This run uses the IHP SG13G2 PDK with a modified .lib file. The gates' delay, capacitance and power values were changed, so the results differ from those of the original IHP SG13G2. The other PDK files (.lef, .gds, wire RC) are unchanged.

<file path="config.mk">
export PLATFORM = ihp-sg13g2
export DESIGN_NAME = ov7670_stream_gen
export DESIGN_NICKNAME = d
export VERILOG_FILES = /design/src/rtl/cam_pkg.sv /design/src/rtl/ov7670_stream_gen_pixel.sv /design/src/rtl/ov7670_stream_gen.sv
export SDC_FILE = /design/constraint.sdc
export NUM_CORES = 1
export LEC_CHECK = 0
export BUFFER_PORTS_ARGS = -buffer_cell sg13g2_buf_2
export CORE_MARGIN = 20
export CORE_UTILIZATION = 55
export DETAILED_ROUTE_END_ITERATION = 7
export GPL_ROUTABILITY_DRIVEN = 0
export HOLD_SLACK_MARGIN = 0.05
export LIB_FILES = /design/modified/sg13g2_stdcell_typ_1p20V_25C.lib
export PLACE_DENSITY = 0.85
export SYNTH_ARGS = -nofsm -noshare
export SYNTH_HDL_FRONTEND = slang
export SYNTH_SLANG_ARGS = --single-unit
</file>
<file path="constraint.sdc">
create_clock -name cam_pclk -period 2.65 [get_ports cam_pclk]
set_clock_uncertainty 0.1 [all_clocks]
set_input_delay 0.265 -clock cam_pclk [delete_from_list [all_inputs] [get_ports cam_pclk]]
set_output_delay 0.265 -clock cam_pclk [all_outputs]
set_load 0.05 [all_outputs]
</file>
<file path="src/rtl/cam_pkg.sv">
// Shared types and constants for the OV7670 stream generator.
package cam_pkg;

  typedef enum logic [2:0] {
    IDLE,
    VSYNC,
    VBP,
    ACTIVE,
    HBLANK,
    VFP
  } gen_state_t;

  typedef enum logic [1:0] {
    SOLID,
    RAMP,
    CHECKER,
    BARS
  } pattern_t;

  // Byte position within a YUYV pixel pair, taken from the low two bits of the byte counter.
  typedef enum logic [1:0] {
    Y0,
    U,
    Y1,
    V
  } yuv_phase_t;

  localparam logic [7:0] CHROMA_NEUTRAL = 8'h80;

endpackage

</file>
<file path="src/rtl/ov7670_stream_gen_pixel.sv">
// Test-pattern luma generator: pure function of pixel position and latched pattern.
module yuv_pattern_pixel
  import cam_pkg::*;
(
  input  logic [8:0] i_x,
  input  logic [8:0] i_y,
  input  pattern_t   i_pattern,
  input  logic [7:0] i_y_const,
  output logic [7:0] o_y
);

  // Only the low byte of x and bit 4 of y affect any pattern.
  logic w_unused;
  assign w_unused = ^{i_x[8], i_y[8:5], i_y[3:0]};

  // Select the luma value for the requested pattern.
  always_comb begin
    o_y = i_y_const;
    case (i_pattern)
      SOLID:   o_y = i_y_const;
      RAMP:    o_y = i_x[7:0];
      CHECKER: o_y = (i_x[4] ^ i_y[4]) ? 8'hF0 : 8'h10;
      BARS:    o_y = i_x[5] ? 8'hFF : 8'h00;
      default: o_y = i_y_const;
    endcase
  end

endmodule

</file>
<file path="src/rtl/ov7670_stream_gen.sv">
// OV7670 camera emulator: frame/line timing FSM driving vsync, href and YUYV bytes.
//
// state  | meaning
// IDLE   | stopped, all outputs low, waiting for enable
// VSYNC  | cam_vsync high for VSYNC_CYCLES
// VBP    | vertical back porch, outputs low
// ACTIVE | cam_href high, 2*H_ACTIVE bytes of Y U Y V
// HBLANK | line blanking after each active line
// VFP    | vertical front porch; enable decides restart or stop
module ov7670_stream_gen
  import cam_pkg::*;
#(
  parameter int H_ACTIVE     = 320,
  parameter int V_ACTIVE     = 240,
  parameter int H_BLANK      = 144,
  parameter int VSYNC_CYCLES = 1568,
  parameter int V_BP_CYCLES  = 784,
  parameter int V_FP_CYCLES  = 784
) (
  input  logic       cam_pclk,
  input  logic       rst_n,
  input  logic       enable,
  input  logic [1:0] pattern_sel,
  input  logic [7:0] y_const,
  output logic       cam_vsync,
  output logic       cam_href,
  output logic [7:0] cam_data,
  output logic       frame_start
);

  if (H_ACTIVE < 1 || H_ACTIVE > 511) begin : g_bad_h_active
    $error("H_ACTIVE out of range 1..511");
  end
  if (V_ACTIVE < 1 || V_ACTIVE > 511) begin : g_bad_v_active
    $error("V_ACTIVE out of range 1..511");
  end
  if (H_BLANK < 1 || H_BLANK > 65535) begin : g_bad_h_blank
    $error("H_BLANK out of range 1..65535");
  end
  if (VSYNC_CYCLES < 1 || VSYNC_CYCLES > 65535) begin : g_bad_vsync
    $error("VSYNC_CYCLES out of range 1..65535");
  end
  if (V_BP_CYCLES < 1 || V_BP_CYCLES > 65535) begin : g_bad_vbp
    $error("V_BP_CYCLES out of range 1..65535");
  end
  if (V_FP_CYCLES < 1 || V_FP_CYCLES > 65535) begin : g_bad_vfp
    $error("V_FP_CYCLES out of range 1..65535");
  end

  // Phase timers are loaded with duration-1 and leave the phase at terminal count zero.
  localparam logic [15:0] VSYNC_LOAD = 16'(VSYNC_CYCLES - 1);
  localparam logic [15:0] VBP_LOAD   = 16'(V_BP_CYCLES - 1);
  localparam logic [15:0] VFP_LOAD   = 16'(V_FP_CYCLES - 1);
  localparam logic [15:0] HB_LOAD    = 16'(H_BLANK - 1);
  localparam logic [9:0]  BYTE_LAST  = 10'(2 * H_ACTIVE - 1);
  localparam logic [8:0]  LINE_LAST  = 9'(V_ACTIVE - 1);

  gen_state_t r_state, w_state_nxt;
  logic [15:0] r_cnt, w_cnt_nxt;
  logic [9:0]  r_byte, w_byte_nxt;
  logic [8:0]  r_line, w_line_nxt;
  pattern_t    r_pat;
  logic [7:0]  r_yconst;
  logic        w_latch;
  logic        r_vsync, r_href, r_fs;
  logic [7:0]  r_data, w_data_nxt;
  logic [7:0]  w_pix_y;
  yuv_phase_t  w_phase;

  // Outputs are computed for the state being entered, so pixel lookup uses next-cycle indices.
  yuv_pattern_pixel u_pixel (
    .i_x       (w_byte_nxt[9:1]),
    .i_y       (w_line_nxt),
    .i_pattern (r_pat),
    .i_y_const (r_yconst),
    .o_y       (w_pix_y)
  );

  assign w_phase = yuv_phase_t'(w_byte_nxt[1:0]);

  // Next-state, timer, byte/line counter and output-data decode.
  always_comb begin
    w_state_nxt = r_state;
    w_cnt_nxt   = r_cnt;
    w_byte_nxt  = r_byte;
    w_line_nxt  = r_line;
    w_latch     = 1'b0;
    w_data_nxt  = 8'h00;
    case (r_state)
      IDLE: begin
        if (enable) begin
          w_state_nxt = VSYNC;
          w_cnt_nxt   = VSYNC_LOAD;
          w_latch     = 1'b1;
        end
      end
      VSYNC: begin
        if (r_cnt == 16'd0) begin
          w_state_nxt = VBP;
          w_cnt_nxt   = VBP_LOAD;
        end else begin
          w_cnt_nxt = r_cnt - 16'd1;
        end
      end
      VBP: begin
        if (r_cnt == 16'd0) begin
          w_state_nxt = ACTIVE;
          w_byte_nxt  = 10'd0;
          w_line_nxt  = 9'd0;
        end else begin
          w_cnt_nxt = r_cnt - 16'd1;
        end
      end
      ACTIVE: begin
        if (r_byte == BYTE_LAST) begin
          w_state_nxt = HBLANK;
          w_cnt_nxt   = HB_LOAD;
          w_byte_nxt  = 10'd0;
        end else begin
          w_byte_nxt = r_byte + 10'd1;
        end
      end
      HBLANK: begin
        if (r_cnt != 16'd0) begin
          w_cnt_nxt = r_cnt - 16'd1;
        end else if (r_line < LINE_LAST) begin
          w_state_nxt = ACTIVE;
          w_byte_nxt  = 10'd0;
          w_line_nxt  = r_line + 9'd1;
        end else begin
          w_state_nxt = VFP;
          w_cnt_nxt   = VFP_LOAD;
        end
      end
      VFP: begin
        if (r_cnt != 16'd0) begin
          w_cnt_nxt = r_cnt - 16'd1;
        end else if (enable) begin
          w_state_nxt = VSYNC;
          w_cnt_nxt   = VSYNC_LOAD;
          w_latch     = 1'b1;
        end else begin
          w_state_nxt = IDLE;
        end
      end
      default: begin
        w_state_nxt = IDLE;
        w_cnt_nxt   = 16'd0;
      end
    endcase
    if (w_state_nxt == ACTIVE) begin
      w_data_nxt = (w_phase == U || w_phase == V) ? CHROMA_NEUTRAL : w_pix_y;
    end
  end

  // State, counters, frame-latched settings and registered outputs.
  always_ff @(posedge cam_pclk or negedge rst_n) begin
    if (!rst_n) begin
      r_state  <= IDLE;
      r_cnt    <= 16'd0;
      r_byte   <= 10'd0;
      r_line   <= 9'd0;
      r_pat    <= SOLID;
      r_yconst <= 8'h00;
      r_vsync  <= 1'b0;
      r_href   <= 1'b0;
      r_fs     <= 1'b0;
      r_data   <= 8'h00;
    end else begin
      r_state <= w_state_nxt;
      r_cnt   <= w_cnt_nxt;
      r_byte  <= w_byte_nxt;
      r_line  <= w_line_nxt;
      if (w_latch) begin
        r_pat    <= pattern_t'(pattern_sel);
        r_yconst <= y_const;
      end
      r_vsync <= (w_state_nxt == VSYNC);
      r_href  <= (w_state_nxt == ACTIVE);
      r_fs    <= w_latch;
      r_data  <= w_data_nxt;
    end
  end

  assign cam_vsync   = r_vsync;
  assign cam_href    = r_href;
  assign cam_data    = r_data;
  assign frame_start = r_fs;

endmodule
</file>
<file path="ihp-sg13g2_excerpts/config.mk">
# Excerpt of ihp-sg13g2/config.mk
# The design's config.mk overrides what is set with ?=.
export DONT_USE_CELLS += \
sg13g2_lgcp_1 \
sg13g2_sighold \
sg13g2_slgcp_1 \
sg13g2_dfrbp_2
export IO_PLACER_V ?= Metal2
export IO_PLACER_H ?= Metal3
export CORE_MARGIN ?= 17.5
export PLACE_DENSITY ?= 0.65
export MIN_ROUTING_LAYER    ?= Metal2
export MAX_ROUTING_LAYER    ?= Metal5
</file>
<file path="ihp-sg13g2_excerpts/tech.lef">
# Excerpt of ihp-sg13g2/lef/sg13g2_tech.lef
LAYER Metal2
  TYPE ROUTING ;
  DIRECTION VERTICAL ;
  PITCH 0.48 ;
  WIDTH 0.20 ;
END Metal2
LAYER Metal3
  TYPE ROUTING ;
  DIRECTION HORIZONTAL ;
  PITCH 0.42 ;
  WIDTH 0.20 ;
END Metal3
LAYER Metal4
  TYPE ROUTING ;
  DIRECTION VERTICAL ;
  PITCH 0.48 ;
  WIDTH 0.20 ;
END Metal4
LAYER Metal5
  TYPE ROUTING ;
  DIRECTION HORIZONTAL ;
  PITCH 0.42 ;
  WIDTH 0.20 ;
END Metal5
# Excerpt of ihp-sg13g2/lef/sg13g2_stdcell.lef
SITE CoreSite
  CLASS CORE ;
  SIZE 0.48 BY 3.78 ;
END CoreSite
</file>
<file path="ihp-sg13g2_excerpts/setRC.tcl">
# Excerpt of ihp-sg13g2/setRC.tcl
# Resistance in kohm and capacitance in pF, per um of wire. Final timing uses extracted values instead.
set_layer_rc -layer Metal2 -resistance 2.53519E-03 -capacitance 1.69121E-04
set_layer_rc -layer Metal3 -resistance 1.54329E-03 -capacitance 1.82832E-04
set_layer_rc -layer Metal4 -resistance 6.31424E-04 -capacitance 1.66454E-04
set_layer_rc -layer Metal5 -resistance 6.84051E-04 -capacitance 8.57431E-05
set_wire_rc -signal -resistance 2.07259E-03 -capacitance 1.73072E-04
set_wire_rc -clock -resistance 2.48603E-03 -capacitance 1.44812E-04
</file>
<file path="ihp-sg13g2_excerpts/modified/cells.lib">
/* modified .lib (not the original values) */
/* An excerpt, not the whole library; the values are the modified ones that the flow read. Cells:
   for some kinds of gate, the type with the most instances after synthesis of the first run. Some
   cells of the worst setup path after synthesis of the first run are included. Delay tables are
   given for some arcs of that path, cut to the rows and columns near its slews and loads. Of an
   arc's conditions, only those that set its delay on the path are kept. The other tables are
   samples, cut to their first index points. Everything else is left out. */
/* /design/modified/sg13g2_stdcell_typ_1p20V_25C.lib (modified) */
library (sg13g2_stdcell_typ_1p20V_25C) {
  delay_model : table_lookup;
  capacitive_load_unit (1,pf);
  leakage_power_unit : "1pW";
  time_unit : "1ns";
  voltage_unit : "1V";
  nom_voltage : 1.2;
  power_lut_template (POWER_7x7ds1) {
    variable_1 : input_transition_time;
    variable_2 : total_output_net_capacitance;
  }
  lu_table_template (TIMING_DELAY_7x7ds1) {
    variable_1 : input_net_transition;
    variable_2 : total_output_net_capacitance;
  }
  power_lut_template (passive_POWER_7x1ds1) {
    variable_1 : input_transition_time;
  }
  cell (sg13g2_a21o_2) {
    area : 14.5152;
    pin (X) {
      direction : "output";
      function : "((A1*A2)+B1)";
      timing () {
        related_pin : "A1";
        timing_sense : positive_unate;
        timing_type : combinational;
        when : "!B1";
        cell_fall (TIMING_DELAY_7x7ds1) {
          index_1 ("0.0966, 0.174, 0.3294");
          index_2 ("0.001, 0.0468, 0.078");
          values ( \
            "0.168907, 0.257048, 0.300049", \
            "0.195168, 0.285036, 0.328177", \
            "0.236617, 0.330789, 0.374407" \
          );
        }
      }
    }
    pin (A1) {
      direction : "input";
      capacitance : 0.00217405;
    }
    pin (A2) {
      direction : "input";
      capacitance : 0.00216928;
    }
    pin (B1) {
      direction : "input";
      capacitance : 0.0020614;
    }
  }
  cell (sg13g2_a21oi_1) {
    area : 9.072;
    cell_leakage_power : 42.3565;
    pin (Y) {
      direction : "output";
      function : "!((A1*A2)+B1)";
      internal_power () {
        related_pin : "B1";
        rise_power (POWER_7x7ds1) {
          index_1 ("0.0186, 0.0966");
          index_2 ("0.001, 0.0234, 0.039");
          values ( \
            "0.0025355, 0.00304138, 0.00299471", \
            "0.00246829, 0.00276001, 0.00281431" \
          );
        }
      }
    }
    pin (A1) {
      direction : "input";
      capacitance : 0.00226044;
    }
    pin (A2) {
      direction : "input";
      capacitance : 0.00228712;
    }
    pin (B1) {
      direction : "input";
      capacitance : 0.00215872;
    }
  }
  cell (sg13g2_and2_1) {
    area : 9.072;
    cell_leakage_power : 74.3094;
    pin (X) {
      direction : "output";
      function : "(A*B)";
      timing () {
        related_pin : "A";
        timing_sense : positive_unate;
        timing_type : combinational;
        cell_rise (TIMING_DELAY_7x7ds1) {
          index_1 ("0.0186, 0.0966, 0.174");
          index_2 ("0.001, 0.0234, 0.039");
          values ( \
            "0.0954684, 0.194518, 0.25745", \
            "0.141822, 0.242273, 0.305096", \
            "0.17224, 0.273881, 0.337029" \
          );
        }
      }
    }
    pin (A) {
      direction : "input";
      capacitance : 0.00190692;
    }
    pin (B) {
      direction : "input";
      capacitance : 0.00190209;
    }
  }
  cell (sg13g2_buf_1) {
    area : 7.2576;
    cell_leakage_power : 43.0236;
    pin (X) {
      direction : "output";
      function : "A";
    }
    pin (A) {
      direction : "input";
      capacitance : 0.00219549;
    }
  }
  cell (sg13g2_buf_4) {
    area : 14.5152;
    pin (X) {
      direction : "output";
      function : "A";
      timing () {
        related_pin : "A";
        timing_sense : positive_unate;
        timing_type : combinational;
        cell_fall (TIMING_DELAY_7x7ds1) {
          index_1 ("0.0186, 0.0966");
          index_2 ("0.001, 0.0936, 0.156");
          values ( \
            "0.0636935, 0.129179, 0.1653", \
            "0.101842, 0.168356, 0.204637" \
          );
        }
      }
    }
    pin (A) {
      direction : "input";
      capacitance : 0.00359109;
    }
  }
  cell (sg13g2_dfrbpq_1) {
    area : 48.9888;
    cell_leakage_power : 193.996;
    pin (Q) {
      direction : "output";
      function : "IQ";
      timing () {
        related_pin : "CLK";
        timing_sense : non_unate;
        timing_type : rising_edge;
        cell_fall (TIMING_DELAY_7x7ds1) {
          index_1 ("0.0186, 0.0966");
          index_2 ("0.001, 0.0234");
          values ( \
            "0.266913, 0.361774", \
            "0.331977, 0.427056" \
          );
        }
      }
    }
    pin (CLK) {
      direction : "input";
      capacitance : 0.00221574;
      internal_power () {
        rise_power (passive_POWER_7x1ds1) {
          index_1 ("0.0186, 0.0966");
          values ( \
            "0.0130352, 0.0125794" \
          );
        }
      }
    }
    pin (D) {
      direction : "input";
      capacitance : 0.0011357;
    }
    pin (RESET_B) {
      direction : "input";
      capacitance : 0.00406933;
    }
    ff (IQ,IQN) {
      clear : "RESET_B'";
      clocked_on : "CLK";
      next_state : "D";
    }
  }
  cell (sg13g2_inv_1) {
    area : 5.4432;
    cell_leakage_power : 42.8422;
    pin (Y) {
      direction : "output";
      function : "!(A)";
      timing () {
        related_pin : "A";
        timing_sense : negative_unate;
        timing_type : combinational;
        cell_rise (TIMING_DELAY_7x7ds1) {
          index_1 ("0.0186, 0.0966");
          index_2 ("0.001, 0.0234, 0.039");
          values ( \
            "0.0353713, 0.146023, 0.220396", \
            "0.0685134, 0.219092, 0.296428" \
          );
        }
      }
    }
    pin (A) {
      direction : "input";
      capacitance : 0.00249468;
    }
  }
  cell (sg13g2_mux2_1) {
    area : 18.144;
    cell_leakage_power : 98.5356;
    pin (X) {
      direction : "output";
      function : "(!S*A0)+(S*A1)";
      timing () {
        related_pin : "A0";
        timing_sense : positive_unate;
        timing_type : combinational;
        cell_rise (TIMING_DELAY_7x7ds1) {
          index_1 ("0.0186, 0.0966");
          index_2 ("0.001, 0.0234, 0.039");
          values ( \
            "0.0785401, 0.148746, 0.192875", \
            "0.113845, 0.184382, 0.228606" \
          );
        }
      }
    }
    pin (A0) {
      direction : "input";
      capacitance : 0.00311422;
    }
    pin (A1) {
      direction : "input";
      capacitance : 0.00323076;
    }
    pin (S) {
      direction : "input";
      capacitance : 0.00565635;
    }
  }
  cell (sg13g2_nand2_1) {
    area : 7.2576;
    cell_leakage_power : 30.0609;
    pin (Y) {
      direction : "output";
      function : "!(A*B)";
    }
    pin (A) {
      direction : "input";
      capacitance : 0.00274163;
    }
    pin (B) {
      direction : "input";
      capacitance : 0.00282921;
    }
  }
  cell (sg13g2_nand3_1) {
    area : 9.072;
    pin (Y) {
      direction : "output";
      function : "!(A*B*C)";
      timing () {
        related_pin : "C";
        timing_sense : negative_unate;
        timing_type : combinational;
        cell_fall (TIMING_DELAY_7x7ds1) {
          index_1 ("0.0966, 0.174");
          index_2 ("0.001, 0.0234");
          values ( \
            "0.119366, 0.322219", \
            "0.14384, 0.360264" \
          );
        }
      }
    }
    pin (A) {
      direction : "input";
      capacitance : 0.00273578;
    }
    pin (B) {
      direction : "input";
      capacitance : 0.00285902;
    }
    pin (C) {
      direction : "input";
      capacitance : 0.00283021;
    }
  }
  cell (sg13g2_nor2_1) {
    area : 7.2576;
    cell_leakage_power : 48.0956;
    pin (Y) {
      direction : "output";
      function : "!(A+B)";
    }
    pin (A) {
      direction : "input";
      capacitance : 0.00240214;
    }
    pin (B) {
      direction : "input";
      capacitance : 0.00230606;
    }
  }
  cell (sg13g2_nor4_2) {
    area : 21.7728;
    pin (Y) {
      direction : "output";
      function : "!(A+B+C+D)";
      timing () {
        related_pin : "B";
        timing_sense : negative_unate;
        timing_type : combinational;
        cell_rise (TIMING_DELAY_7x7ds1) {
          index_1 ("0.0186, 0.0966");
          index_2 ("0.001, 0.0468");
          values ( \
            "0.102146, 0.365961", \
            "0.126501, 0.391592" \
          );
        }
      }
    }
    pin (A) {
      direction : "input";
      capacitance : 0.00454952;
    }
    pin (B) {
      direction : "input";
      capacitance : 0.00451656;
    }
    pin (C) {
      direction : "input";
      capacitance : 0.00448093;
    }
    pin (D) {
      direction : "input";
      capacitance : 0.00437184;
    }
  }
  cell (sg13g2_o21ai_1) {
    area : 9.072;
    cell_leakage_power : 50.656;
    pin (Y) {
      direction : "output";
      function : "!((A1+A2)*B1)";
      timing () {
        related_pin : "A1";
        timing_sense : negative_unate;
        timing_type : combinational;
        cell_rise (TIMING_DELAY_7x7ds1) {
          index_1 ("0.0186, 0.0966");
          index_2 ("0.001, 0.0234");
          values ( \
            "0.098257, 0.328732", \
            "0.140162, 0.376367" \
          );
        }
      }
      internal_power () {
        related_pin : "B1";
        rise_power (POWER_7x7ds1) {
          index_1 ("0.0186, 0.0966, 0.174");
          index_2 ("0.001, 0.0234, 0.039");
          values ( \
            "0.00189875, 0.00247455, 0.002466", \
            "0.0017268, 0.00220992, 0.00225361", \
            "0.00189305, 0.00204774, 0.00220062" \
          );
        }
      }
    }
    pin (A1) {
      direction : "input";
      capacitance : 0.00273096;
    }
    pin (A2) {
      direction : "input";
      capacitance : 0.00270589;
    }
    pin (B1) {
      direction : "input";
      capacitance : 0.0025998;
    }
  }
  cell (sg13g2_or2_2) {
    area : 10.8864;
    cell_leakage_power : 75.6535;
    pin (X) {
      direction : "output";
      function : "(A+B)";
    }
    pin (A) {
      direction : "input";
      capacitance : 0.00265258;
    }
    pin (B) {
      direction : "input";
      capacitance : 0.00246632;
    }
  }
  cell (sg13g2_or4_2) {
    area : 16.3296;
    pin (X) {
      direction : "output";
      function : "(A+B+C+D)";
      timing () {
        related_pin : "B";
        timing_sense : positive_unate;
        timing_type : combinational;
        cell_fall (TIMING_DELAY_7x7ds1) {
          index_1 ("0.0186, 0.0966, 0.174");
          index_2 ("0.001, 0.0468");
          values ( \
            "0.253931, 0.372009", \
            "0.283648, 0.401651", \
            "0.307073, 0.425406" \
          );
        }
      }
    }
    pin (A) {
      direction : "input";
      capacitance : 0.00277335;
    }
    pin (B) {
      direction : "input";
      capacitance : 0.00269474;
    }
    pin (C) {
      direction : "input";
      capacitance : 0.00266058;
    }
    pin (D) {
      direction : "input";
      capacitance : 0.0025683;
    }
  }
  cell (sg13g2_xnor2_1) {
    area : 14.5152;
    cell_leakage_power : 77.9068;
    pin (Y) {
      direction : "output";
      function : "!(A^B)";
      timing () {
        related_pin : "A";
        timing_sense : non_unate;
        timing_type : combinational;
        cell_rise (TIMING_DELAY_7x7ds1) {
          index_1 ("0.0186, 0.0966");
          index_2 ("0.001, 0.0234");
          values ( \
            "0.0821381, 0.281487", \
            "0.123726, 0.33006" \
          );
        }
      }
    }
    pin (A) {
      direction : "input";
      capacitance : 0.00505961;
    }
    pin (B) {
      direction : "input";
      capacitance : 0.00457948;
    }
  }
}
</file>
# results with the modified .lib
## After elaboration in Yosys (flattened, before gate mapping)

Index checks and enable logic that the tools add are counted.

| cells by class | value |
|---|---|
| bitwise operators | 1 |
| reduce and logical (&&, ||, !) cells | 10 |
| magnitude comparators | 1 |
| add/subtract/negate cells | 3 |
| mux-type cells | 34 |
| eq/ne operators | 19 |

Operators by type and width:

| kind | number |
|---|---|
| $mux W16 | 7 |
| $pmux W16 S6 | 1 |
| $mux W10 | 4 |
| $mux W8 | 4 |
| $pmux W8 S4 | 1 |
| $pmux W10 S3 | 1 |
| $mux W9 | 3 |
| $mux W3 | 7 |
| $pmux W3 S6 | 1 |
| $pmux W9 S2 | 1 |
| $logic_not A16 Y1 | 1 |
| $reduce_bool A16 Y1 | 1 |
| $sub A16 B1 Y16 const B | 1 |
| $add A10 B1 Y10 const B | 1 |
| $eq A10 B10 Y1 const B | 1 |
| $ne A2 B2 Y1 const B | 5 |
| $add A9 B1 Y9 const B | 1 |
| $eq A3 B2 Y1 const B | 3 |
| $lt A9 B8 Y1 const B | 1 |
| $reduce_and A4 Y1 | 2 |
| $eq A2 B2 Y1 const B | 3 |
| $eq A3 B1 Y1 const B | 2 |
| $eq A3 B3 Y1 const B | 2 |
| $eq A2 B1 Y1 const B | 2 |
| other kinds (10) | 12 |

| word-level totals | value |
|---|---|
| logic and storage cells | 80 |
| output and inout bits | 11 |
| input port bits | 13 |
| bits in registers | 59 |

## Depth between registers and ports, before layout

Gate-level depths: netlist of the first run.

| logic depth | value |
|---|---|
| word-level depth | 9 |
| mapped depth | 10 |

## Modules after synthesis

From an unflattened synthesis of the first run, not the netlist that was laid out.

| second synthesis, totals | value |
|---|---|
| cell total of the unflattened synthesis | 352 |
| area total of the unflattened synthesis | 5780.3 um^2 |

By module, submodules not included:

| module | cells an instance | area each (um^2) | times used |
|---|---|---|---|
| ov7670_stream_gen | 325 | 5412.1 | 1 |
| yuv_pattern_pixel | 27 | 368.1 | 1 |

## Worst setup path before layout of the first run

No wires, ideal clock.

| timing | value |
|---|---|
| path type | register to register |
| start point | reg r_cnt[0] |
| end point | reg r_data[6] (netlist: cam_data[6]) |
| cell stages (with the launch flop) | 9 |
| setup time | 0.231 ns |
| required time | 2.319 ns |
| slack | 0.599 ns |
| arrival time | 1.720 ns |
| cell sequence | dfrbpq_1 or4_2 or3_1 buf_4 o21ai_1 nand3_1 a21o_2 or2_2 nor4_2 |

| on the way | value |
|---|---|
| longest elaborated chain between the ends | 8 |

RTL lines:

| item | line | source |
|---|---|---|
| from (decl) | ov7670_stream_gen.sv:59 | `logic [15:0] r_cnt, w_cnt_nxt;` |
| from (signal assigned) | ov7670_stream_gen.sv:171 | `r_cnt <= w_cnt_nxt;` |
| $reduce_bool A16 Y1 / $logic_not A16 Y1 (equally long branches) | - |  |
| $mux W10, or another cell as far along | ov7670_stream_gen.sv:124 | `if (r_cnt != 16'd0) begin` |
| $pmux W10 S3 / $pmux W9 S2 (equally long branches) | ov7670_stream_gen.sv:89 | `case (r_state)` |
| $xor A1 B1 Y1 | ov7670_stream_gen_pixel.sv:22 | `CHECKER: o_y = (i_x[4] ^ i_y[4]) ? 8'hF0 : 8'h10;` |
| $mux W8 | ov7670_stream_gen_pixel.sv:22 |  |
| $pmux W8 S4 | ov7670_stream_gen_pixel.sv:19 | `case (i_pattern)` |
| $mux W8 | ov7670_stream_gen.sv:152 | `w_data_nxt = (w_phase == U \|\| w_phase == V) ? CHROMA_NEUTRAL : w_pix_y;` |
| $mux W8 * | ov7670_stream_gen.sv:151 | `if (w_state_nxt == ACTIVE) begin` |
| net w_data_nxt[6] | ov7670_stream_gen.sv:66 | `logic [7:0] r_data, w_data_nxt;` |
| to (signal assigned) | ov7670_stream_gen.sv:181 | `r_data <= w_data_nxt;` |
| to (decl) | ov7670_stream_gen.sv:66 |  |

Mark *: on every way through the listed nets, which the timed path passes. The rest lies on a longest branch. The select of a mux whose other input is x is not followed.
A chain may end at the register's enable or synchronous reset.

## Final worst setup path of the first run

| timing | value |
|---|---|
| start point | reg r_cnt[0] |
| end point | reg r_cnt[6] |

| on the way | value |
|---|---|
| longest elaborated chain between the ends | 3 |

RTL lines:

| item | line | source |
|---|---|---|
| $sub A16 B1 Y16, or another cell as far along | - |  |
| $mux W16, or another cell as far along | ov7670_stream_gen.sv:136 | `if (r_cnt != 16'd0) begin` |
| $pmux W16 S6 / $reduce_and A3 Y1 (equally long branches) | - |  |

Several ways; a longest one is shown, not always the timed one. The select of a mux whose other input is x is not followed.

## Use of the excerpt's cells after synthesis of the first run

Instances and area:

| cell type | number | area of all instances (um^2) |
|---|---|---|
| dfrbpq_1 | 58 | 2841.4 |
| o21ai_1 | 51 | 462.7 |
| a21oi_1 | 45 | 408.2 |
| nor2_1 | 30 | 217.7 |
| inv_1 | 24 | 130.6 |
| nand2_1 | 22 | 159.7 |
| and2_1 | 15 | 136.1 |
| nand3_1 | 12 | 108.9 |
| buf_1 | 9 | 65.3 |
| mux2_1 | 8 | 145.2 |
| xnor2_1 | 7 | 101.6 |
| buf_4 | 4 | 58.1 |
| or2_2 | 4 | 43.5 |
| nor4_2 | 2 | 43.5 |
| or4_2 | 2 | 32.7 |
| a21o_2 | 1 | 14.5 |
| other types (23) | 95 | 1090.2 |
| total | 389 | 6059.9 |

## Cell delays on the worst setup path before layout of the first run

No wires, ideal clock.

| launch | value |
|---|---|
| path type | register to register |
| launch clock arrival | 0.0000 ns |

Arcs:

| cell type | pins | edges | slew at the input (ns) | fanout | load capacitance (pF) | arc delay (ns) |
|---|---|---|---|---|---|---|
| dfrbpq_1 | CLK -> Q | rise -> fall | 0.0000 | 6 | 0.0141 | 0.3068 |
| or4_2 | B -> X | fall -> fall | 0.0900 | 5 | 0.0146 | 0.3163 |
| or3_1 | B -> X | fall -> fall | 0.0804 | 1 | 0.0034 | 0.1776 |
| buf_4 | A -> X | fall -> fall | 0.0403 | 9 | 0.0268 | 0.0926 |
| o21ai_1 | A1 -> Y | fall -> rise | 0.0365 | 1 | 0.0030 | 0.1280 |
| nand3_1 | C -> Y | rise -> fall | 0.1204 | 2 | 0.0049 | 0.1630 |
| a21o_2 | A1 -> X | fall -> fall | 0.1166 | 4 | 0.0275 | 0.2270 |
| or2_2 | A -> X | fall -> fall | 0.0773 | 7 | 0.0173 | 0.1923 |
| nor4_2 | B -> Y | fall -> rise | 0.0610 | 1 | 0.0011 | 0.1161 |

| at the end point | value |
|---|---|
| arrival time | 1.7199 ns |
| required time | 2.3190 ns |
| slack | 0.5992 ns |

# results with the modified .lib
==> out/qor.txt, run 1 <==
Netlist cell types: 39
Fill count: 537
CP Class: register to register
Largest net degree at the start of global routing: 17
Worst r2r path cells: 10
Via/cell ratio: 6.79
Peak Freq: 406 MHz
Final ANT Viol Nets: 0
Hold Crit Depth: 2
Worst Setup Start Kind: register
TritonCTS clock tree: built
Reg2reg setup slack: 0.18 ns
Final #Nets: 462
Synthesized Nets: 402
Register area: 2840 sq um
Critical path launch point: r_cnt[0]
First-pass GRT wire length: 18,000 um
Clock sinks: 58
Syn Area/Cell: 15.6 sq um
Leak: 116 nW
Final Critical Period: 2.47 ns
GRT Total Usage: 7.42%
Compound-cell area share of the yosys netlist: 18.0%
Mux cell area share after synthesis: 2.40%
Worst R2R Start: r_cnt[0]
Clock Root Buffer: buf_4
Placed cells: 425
DIE AREA: 21,000 sq um
Post-synthesis sequential area ratio: 46.9%
CP arrival: 2.44 ns
Place WS: 0.216 ns
Max clock buf depth: 2
Max_slew headroom: 86.3%
#FFs+latches synth: 58
Final Hold Viols: 0
Starting Density: 56.7%
Worst Hold Slack: 0.0640 ns
# Max-Cap Violations: 0
R2R Path End: r_cnt[6]
Endpoints failing setup: 0
Worst Max-Slew Pin Slew: 0.343 ns
Status: finished with violations
ANT cells: 0
Area share of and/or/nand/nor cells after synthesis: 24.5%
Area Overhead vs Synth: 12.2%
Final period util: 93.0%
Routed wire length: 11,200 um
Cell count after synthesis: 389
Max-slew violations: 0
Reg clk slew, reported paths: 0.03 ns
Xor and xnor fraction of the mapped netlist area: 2.40%
Io pins: 24
Synth Warn #: 1
CTS buffer count: 17
Power Density: 326 nW/um^2
Final WS setup: 0.185 ns
Most common cell after layout, fill and taps aside: dfrbpq_1
Num rows: 27
Final cell count without fillers: 453
DR WL Metal3: 4470 um
Worst-path maximum fanout: 7
Worst EP required: 2.63 ns
Vias: 3,075
Vias in the first global route: 2,942
Core ar.: 10,700 sq um
Main combinational cell family by area after synthesis: simple AND/OR/NAND/NOR gates
Routed length per instance: 24.8 um
TritonRoute pass-1 iters: 5
Metal4 wire len: 744 um
Die Width: 145 um
Metal2 wire length: 6010 um
Die Y: 145 um
Most frequent cells in the layout: dfrbpq_1 (58), o21ai_1 (51), a21oi_1 (45)
Maximum VDD drop: 5.05 mV
Max-fanout violation count: 1
Gr ovfl total: 0
HP Class: primary input to register
Final TNS setup: 0 ns
Worst-Skew Late Latency: 0.33 ns
Initial DRC Count: 268
Tap cell count: 0
Share of layout cells above drive strength 1: 13.0%
End point of the critical path: r_cnt[6]
CP Capture Type: register
H-tree depth: 4
RSZ-0062 raised after global routing: false
Initial antenna violation count: 0
Violated checks: fanout limit
Post-DP HPWL: 8380 um
Mapped cell area: 6060 sq um
I/O Buffers: 23
Area of the multi-input gates: 2860 sq um
Post-route DRC: 0
timing repair:
| action | in CTS | in global routing |
|---|---|---|
| setup buffers | 0 | 0 |
| hold buffers | 5 | 0 |
| resized for setup | 0 | 0 |
| endpoints found under the hold margin | 5 | 0 |
| setup endpoints to repair | 0 | 0 |
worst min path at each step:
| stage | start | endpoint | slack, ns |
|---|---|---|---|
| finish | y_const[7] | r_yconst[7] | 0.06 |
| global route | y_const[7] | r_yconst[7] | 0.05 |
| CTS | y_const[7] | r_yconst[7] | 0.05 |
| detailed placement | r_cnt[15] | r_cnt[15] | 0.35 |
| global placement | r_cnt[15] | r_cnt[15] | 0.34 |
| floorplan | r_cnt[15] | r_cnt[15] | 0.32 |
metrics by stage:
| stage | utilization (%) | power, W | instance area (sq um) |
|---|---|---|---|
| 2_1_floorplan | - | 0.00139 | 6060 |
| 3_3_place_gp | 58.8 | 0.00141 | 6280 |
| 3_5_place_dp | 58.8 | 0.00141 | 6280 |
| 4_1_cts | 63.6 | 0.00223 | 6800 |
| 5_1_grt | 63.6 | 0.00227 | 6800 |
| 6_report | 63.6 | 0.00222 | 6800 |
report_power, final:
part           internal, W  switching (W)  total (W)
Clock             0.000584       0.000234   0.000818
Sequential         0.00137              0    0.00137
Combinational    0.0000140      0.0000139  0.0000280
Total              0.00197       0.000248    0.00222
cell families after synthesis:
kind of cell           after synthesis
flip-flops                          58
XOR/XNOR                            10
AND/OR/NAND/NOR                    158
buffers and inverters               42
AO/OA/AOI/OAI                      113
multiplexers                         8
area by class of cell:
class	instances	share of cell area (%)
multi-input combinational	289	42.1
sequential	58	41.8
timing repair buffer	57	7.39
clock buffer	23	6.41
inverter	26	2.30
registers in the layout (all words and copies together) (netlist names):
name and cells:
r_state 3, frame_start 1, r_line 8, r_pat 2, cam_href 1, r_cnt 16, cam_data 8, cam_vsync 1
r_yconst 8, r_byte 10
synthesized netlist by cell type (all sizes together):
cell	number	area [sq um]
dfrbpq	58	2840
o21ai	51	463
a21oi	45	408
nor2	34	261
inv	26	156
nand2	23	171
nor3	20	196
buf	16	201
and2	15	136
nand3	12	109
nor2b	11	99.8
nor4	10	131
mux2	8	145
nand2b	8	72.6
xnor2	7	102
a221oi	6	87.1
a22oi	6	65.1
or2	6	61.7
a21o	5	65.3
nand4	5	54.4
nand3b	4	50.8
or3	3	38.1
or4	3	47.2
xor2	3	43.5
and3	2	25.4
and4	2	29.0
routing by layer:
| metal | vias up | track usage (%) | share of wire, % |
|---|---|---|---|
| Metal1 | 1541 | - | - |
| Metal2 | 1405 | 20.7 | 54 |
| Metal3 | 129 | 10.3 | 40 |
| Metal4 | 0 | 0 | 6.6 |
| Metal5 | - | 0 | 0 |
worst max-delay path: stages, from the launching register on:
cell and delay (ns):
dfrbpq_1 0.36, or4_2 0.35, or3_1 0.21, buf_1 0.14, nor4_2 0.23, nor2_1 0.10
a21o_2 0.25, inv_8 0.06, buf_1 0.16, o21ai_1 0.15, o21ai_1 0.09
Power figures use the tool's default switching activity.
==> inputs of run 2 (changes only) <==
clock period = 2.6 ns   (was 2.65 ns; I/O delays follow)
# results with the modified .lib
==> run 2 against run 1 <==
Setup slack lost 0.032 ns. Critical path depth did not move. Core utilization increased by 0.15 points. Sequential power barely moved. Power is 2.1% higher. The run still ends with fanout limit unresolved. Flip-flop and latch count did not move. Largest power group unchanged. Critical path type unchanged. Global-route usage is 0.12 points higher.
==> out/qor.txt, run 2 (synthesis gave the netlist of run 1 again) <==
GR Util Metal2: 21.0% (was 20.7%)
Num rows: 27 (unchanged)
TritonCTS clock tree: built (unchanged)
Endpoints failing setup: 0 (unchanged)
Hold Path Sink: r_yconst[4] (was r_yconst[7])
Worst R2R Start: r_cnt[0] (unchanged)
DIE AREA: 21,000 sq um (unchanged)
Vias: 3,051 (was 3,075)
Max reg flops: 16 (unchanged)
Post-DP HPWL: 8370 um (was 8380 um)
Slowest CP cell: dfrbpq_1 (unchanged)
HP Class: primary input to register (unchanged)
Clock Root Buffer: buf_4 (unchanged)
Violated checks: fanout limit (unchanged)
H-tree depth: 4 (unchanged)
Reg2reg setup slack: 0.15 ns (was 0.18 ns)
Place WS: 0.146 ns (was 0.216 ns)
Status: finished with violations (unchanged)
Post-CTS setup buffers: 0 (unchanged)
Gr ovfl total: 0 (unchanged)
TritonRoute pass-1 iters: 5 (unchanged)
Hold_sp: y_const[4] (was y_const[7])
RSZ-0062 raised after global routing: false (unchanged)
CP arrival: 2.42 ns (was 2.44 ns)
Leak: 116 nW (about the same)
Metal3 usage: 10.4% (was 10.3%)
CTS resizes: 0 (unchanged)
Crit path cell chain: or4_2 -> or3_1 -> buf_1 -> nor4_2 -> nor2_1 -> a21o_2 -> inv_8 -> buf_1 -> o21ai_1 -> o21ai_1 (unchanged)
Worst EP required: 2.58 ns (was 2.63 ns)
Io pins: 24 (unchanged)
Core ar.: 10,700 sq um (unchanged)
R2R Path End: r_cnt[9] (was r_cnt[6])
Most frequent cells in the layout: dfrbpq_1 (58), o21ai_1 (51), a21oi_1 (45) (unchanged)
Area Overhead vs Synth: 12.4% (was 12.2%)
# Max-Cap Violations: 0 (unchanged)
Initial antenna violation count: 0 (unchanged)
Hold Crit Depth: 3 (was 2)
Peak Freq: 409 MHz (was 406 MHz)
Largest regs: r_cnt: 16 flops, r_byte: 10 flops (unchanged)
Sw Share: 11.3% (was 11.2%)
Clk pwr share: 36.9% (about the same)
Final Critical Period: 2.45 ns (was 2.47 ns)
Starting Density: 56.7% (unchanged)
Die Y: 145 um (unchanged)
GR peak layer: Metal2 (unchanged)
Largest stage delay, worst path: 0.37 ns (was 0.36 ns)
Largest Register: r_cnt (unchanged)
Worst-path maximum fanout: 8 (was 7)
CTS buffer count: 17 (unchanged)
Sequential Power Share: 61.7% (was 61.8%)
Share of layout cells above drive strength 1: 12.8% (was 13.0%)
Metal4 GRT Util: 0.110% (was 0%)
Worst-Skew Late Latency: 0.34 ns (was 0.33 ns)
CP Capture Type: register (unchanged)
Initial DRC Count: 241 (was 268)
First-pass GRT wire length: 18,100 um (was 18,000 um)
Worst Max-Slew Pin Slew: 0.333 ns (was 0.343 ns)
Die Width: 145 um (unchanged)
Top cell family by delay on the critical path: simple AND/OR/NAND/NOR gates (unchanged)
Most common cell after layout, fill and taps aside: dfrbpq_1 (unchanged)
Clock sinks: 58 (unchanged)
Vias in the first global route: 2,938 (was 2,942)
CP Buf/Inv Count: 3 (unchanged)
Power Density: 332 nW/um^2 (was 326 nW/um^2)
Routed wire length: 11,200 um (about the same)
Max_slew headroom: 86.7% (was 86.3%)
Final period util: 94.1% (was 93.0%)
Reg clk slew, reported paths: 0.03 ns (about the same)
Maximum VDD drop: 4.14 mV (was 5.05 mV)
Worst Setup Start Kind: register (unchanged)
ANT cells: 0 (unchanged)
I/O Buffers: 23 (unchanged)
Largest net degree at the start of global routing: 17 (unchanged)
Pint: 0.00201 W (was 0.00197 W)
CP Class: register to register (unchanged)
Tap cell count: 0 (unchanged)
Max-slew violations: 0 (unchanged)
Combinational share of power: 1.3% (about the same)
Worst r2r path cells: 10 (unchanged)
Final TNS setup: 0 ns (unchanged)
Via/cell ratio: 6.74 (was 6.79)
Final ANT Viol Nets: 0 (unchanged)
Max-fanout violation count: 1 (unchanged)
Routed length per instance: 24.8 um (about the same)
Net load switching power: 0.000255 W (was 0.000248 W)
Final #Nets: 462 (unchanged)
Max clock buf depth: 2 (unchanged)
Final Hold Viols: 0 (unchanged)
Final WS setup: 0.153 ns (was 0.185 ns)
Post-route DRC: 0 (unchanged)
GRT Total Usage: 7.54% (was 7.42%)
## run 2: cell types whose count changed in the layout (fill, tap and decap cells not counted)
cell | before | now
buf_2 | 24 | 23
dlygate4sd3_1 | 5 | 7
buf_1 | 34 | 33
## run 2: timing repair
action,4_1_cts,5_1_grt
hold buffers,7,0
hold endpoints to repair,7,0
endpoints found under the setup margin,0,1
## run 2: worst register-to-register path, stage delays in order (launching register included)
cell and delay (ns):
dfrbpq_1 0.37, or4_2 0.35, or3_1 0.21, buf_1 0.14
nor4_2 0.21, nor2_1 0.10, a21o_2 0.25, inv_8 0.07
buf_1 0.16, o21ai_1 0.15, o21ai_1 0.09
## run 2: routing by layer
layer   vias up  wire (um)
Metal1     1544          -
Metal2     1415       6350
Metal3       92       4420
Metal4        0        447
Metal5        -          0
## run 2: how the worst max path moves through the flow
| stage | start | end | cells after the start |
|---|---|---|---|
| after floorplan | r_cnt[0] | cam_data[6] | 8 |
| after global placement | r_cnt[0] | cam_data[6] | 8 |
| after detailed placement | r_cnt[0] | r_cnt[9] | 10 |
| after CTS | r_cnt[0] | r_cnt[9] | 10 |
| after global routing | r_state[0] | r_cnt[9] | 9 |
| final | r_cnt[0] | r_cnt[9] | 10 |
## run 2: final cells by class
class / instances / area, sq um
Multi-Input combinational cell: 289 / 2860
Clock buffer: 23 / 435
Timing Repair Buffer: 57 / 519
Sequential cell: 58 / 2840
Fill cell: 530 / 3870
Inverter: 26 / 156
## run 2: stage by stage
stage / util (%) / instances / hold slack [ns] / power [W] / area, sq um
after floorplan: - / 389 / 0.313 / 0.00142 / 6060
after global placement: 58.6 / 423 / 0.368 / 0.00143 / 6260
after detailed placement: 58.6 / 423 / 0.365 / 0.00143 / 6260
after CTS: 63.8 / 453 / 0.0587 / 0.00227 / 6810
after global routing: 63.8 / 453 / 0.0637 / 0.00232 / 6810
final: 63.8 / 453 / 0.0723 / 0.00226 / 6810
## run 2: power by group through the flow
stage	clock network (W)	registers [W]	logic [W]
floorplan	0	0.00141	0.00000373
global placement	0	0.00141	0.0000215
detailed placement	0	0.00141	0.0000221
CTS	0.000844	0.00140	0.0000304
global route	0.000889	0.00140	0.0000328
finish	0.000836	0.00140	0.0000304
==> inputs of run 3 (changes only) <==
ABC_AREA = 1   (was default)
# results with the modified .lib
==> run 3 against run 2 <==
The run still ends with fanout limit unresolved. Count of clock-buffer cells in the layout unchanged. Critical path depth up 8. Sequential power up 28%. Synthesized cell count up 4.6%. Routed wire length up 2.6%. Hold slack better by 0.073 ns. Non-clock buffer count up 34.
==> out/qor.txt, run 3 <==
Status: finished with violations (unchanged)
Ys flop type: dfrbpq_1 (unchanged)
Vias: 3,093 (was 3,051)
Worst Setup Start Kind: register (unchanged)
Initial DRC Count: 227 (was 241)
Worst EP required: 2.62 ns (was 2.58 ns)
Largest Register: r_cnt (unchanged)
Final TNS setup: 0 ns (unchanged)
Num rows: 26 (was 27)
RSZ-0062 raised after global routing: true (was false)
Cell Area, Placed: 6270 sq um (was 6260 sq um)
Final Hold Viols: 0 (unchanged)
CTS buffer count: 17 (unchanged)
H-tree depth: 4 (unchanged)
Area of the multi-input gates: 2640 sq um (was 2860 sq um)
Worst-Skew Late Latency: 0.33 ns (was 0.34 ns)
Max-fanout violation count: 1 (unchanged)
ANT cells: 0 (unchanged)
Core ar.: 10,200 sq um (was 10,700 sq um)
Max clock buf depth: 2 (unchanged)
Netlist cell types: 28 (was 39)
#FFs+latches synth: 58 (unchanged)
Synth Warn #: 1 (unchanged)
Most area-hungry cell type in the Yosys netlist: dfrbpq_1 (unchanged)
# Max-Cap Violations: 0 (unchanged)
Largest regs: r_cnt: 16 flops, r_byte: 10 flops (unchanged)
Tap cell count: 0 (unchanged)
Initial antenna violation count: 0 (unchanged)
Post-route DRC: 0 (unchanged)
Register area: 2850 sq um (was 2840 sq um)
Via/cell ratio: 5.98 (was 6.74)
Final cell count without fillers: 517 (was 453)
Synth cell count leaders: nor2_1 (82), inv_1 (81), dfrbpq_1 (58) (was dfrbpq_1 (58), o21ai_1 (51), a21oi_1 (45))
Share of the synthesized area in the top cell type: 47.9% (was 46.9%)
Mapped cell area: 5930 sq um (was 6060 sq um)
Die Width: 144 um (was 145 um)
Largest net degree at the start of global routing: 17 (unchanged)
I/O Buffers: 23 (unchanged)
Gr ovfl total: 0 (unchanged)
Final period util: 99.1% (was 94.1%)
Finished Cell Area: 7300 sq um (was 6810 sq um)
PnR Total Power: 0.00328 W (was 0.00226 W)
CP Class: register to register (unchanged)
Vias in the first global route: 2,771 (was 2,938)
Cell count after synthesis: 407 (was 389)
Power Density: 449 nW/um^2 (was 332 nW/um^2)
Area Overhead vs Synth: 23.1% (was 12.4%)
Worst-path maximum fanout: 6 (was 8)
TritonCTS clock tree: built (unchanged)
Max-slew violations: 0 (unchanged)
Share of layout cells above drive strength 1: 26.7% (was 12.8%)
Clock sinks: 58 (unchanged)
Routed wire length: 11,500 um (was 11,200 um)
HP Class: primary input to asynchronous set/reset pin (was primary input to register)
DIE AREA: 20,700 sq um (was 21,000 sq um)
Io pins: 24 (unchanged)
GRT Total Usage: 7.43% (was 7.54%)
Final ANT Viol Nets: 0 (unchanged)
Placed cells: 447 (was 423)
TritonRoute pass-1 iters: 4 (was 5)
Die Y: 144 um (was 145 um)
Worst Max-Slew Pin Slew: 0.241 ns (was 0.333 ns)
Top-count cell post-synth: nor2_1 (was dfrbpq_1)
CP Capture Type: register (unchanged)
Starting Density: 58.2% (was 56.7%)
Post-DP HPWL: 7730 um (was 8370 um)
First-pass GRT wire length: 16,800 um (was 18,100 um)
Most common cell after layout, fill and taps aside: inv_1 (was dfrbpq_1)
Final #Nets: 526 (was 462)
Peak Freq: 388 MHz (was 409 MHz)
CP arrival: 2.60 ns (was 2.42 ns)
Clock Root Buffer: buf_4 (unchanged)
Endpoints failing setup: 0 (unchanged)
Top post-synthesis cells by area: dfrbpq_1 (48%), nor2_1 (10%), inv_1 (7.4%) (was dfrbpq_1 (47%), o21ai_1 (7.6%), a21oi_1 (6.7%))
Fill count: 427 (was 530)
Routed length per instance: 22.3 um (was 24.8 um)
Violated checks: fanout limit (unchanged)
Reg clk slew, reported paths: 0.03 ns (about the same)
Maximum VDD drop: 5.02 mV (was 4.14 mV)
Leak: 100 nW (was 116 nW)
Max_slew headroom: 90.4% (was 86.7%)
Synthesized Nets: 420 (was 402)
Max reg flops: 16 (unchanged)
Final Critical Period: 2.58 ns (was 2.45 ns)
Worst Hold Slack: 0.145 ns (was 0.0723 ns)
Most frequent cells in the layout: inv_1 (76), nor2_1 (73), dfrbpq_1 (55), buf_1 (55) (was dfrbpq_1 (58), o21ai_1 (51), a21oi_1 (45))
Post-synthesis sequential area ratio: 47.9% (was 46.9%)
Syn Area/Cell: 14.6 sq um (was 15.6 sq um)
## run 3: cell count changes in the layout (fill, tap and decap cells not counted), moves of 12 or more
cell     previous run  this run
inv_1              24        76
o21ai_1            51         7
nor2_1             30        73
nor2_2              4        28
buf_1              33        55
a21oi_1            45        29
and2_1             15         0
a21oi_2             0        12
## run 3: routing by layer
metal	vias up	wire length [um]	global-route usage [%]
Metal5	-	7	0
Metal3	143	4580	10.9
Metal1	1551	-	-
Metal2	1397	6130	19.9
Metal4	2	793	0
## run 3: kinds of logic (layout without fill, tap and decap cells)
family | count (synthesis) | after routing | synth area share, %
compound gates | 67 | 67 | 12.0
xor+xnor | 12 | 12 | 2.94
flops | 58 | 58 | 47.9
mux | 1 | 1 | 0.306
simple gates | 175 | 175 | 27.4
buf+inv | 94 | 204 | 9.45
## run 3: through the flow
step / util, % / worst slack, ns
after floorplan: - / 0.408
after CTS: 67.8 / 0.00794
after global placement: 61.5 / 0.106
after detailed placement: 61.5 / -0.0333
final: 71.7 / 0.0227
after global routing: 71.7 / -0.171
## run 3: what timing repair did
item | in CTS | in global routing
setup buffers | 5 | 42
hold buffers | 10 | 0
endpoints found under the setup margin | 2 | 31
endpoints found under the hold margin | 10 | 0
pin swaps | 3 | 12
gates resized for setup | 2 | 35
## run 3: power breakdown
part	total [W]	switching, W	internal (W)
Combinational	0.000651	0.000348	0.000303
Sequential	0.00179	0.0000811	0.00171
Clock	0.000836	0.000240	0.000596
## run 3: final cells by class
type,instances,area share [%]
Sequential cell,58,39.0
Timing Repair Buffer,91,11.6
Inverter,90,7.31
Clock buffer,23,5.96
Multi-Input combinational cell,255,36.2
## run 3: worst max-delay path, stage by stage, from the launching register on
cell	delay, ns
dfrbpq_2	0.35
nor2_2	0.08
nand2_2	0.10
nor4_2	0.18
nand2_2	0.10
nor4_2	0.17
nand2_2	0.11
nor4_2	0.13
nand2_2	0.14
buf_2	0.12
nor3_2	0.09
a21oi_2	0.06
nor2_2	0.06
nor4_2	0.04
nor2_2	0.14
inv_4	0.12
nor2_2	0.09
inv_4	0.10
nor2_2	0.07
## run 3: path summary, 6_finish.rpt
path / from / endpoint / slack [ns] / cells past startpoint
max in group asynchronous: rst_n / r_cnt[3] / 1.52 / 4
min in group cam_pclk: enable / r_cnt[3] / 0.18 / 3
hold / removal: rst_n / cam_data[4] / 0.15 / 1
setup / recovery: r_cnt[1] / cam_data[2] / 0.02 / 18
hold reg to reg: r_yconst[2] / r_yconst[2] / 0.39 / 2
setup reg to reg: r_cnt[1] / cam_data[2] / 0.02 / 18
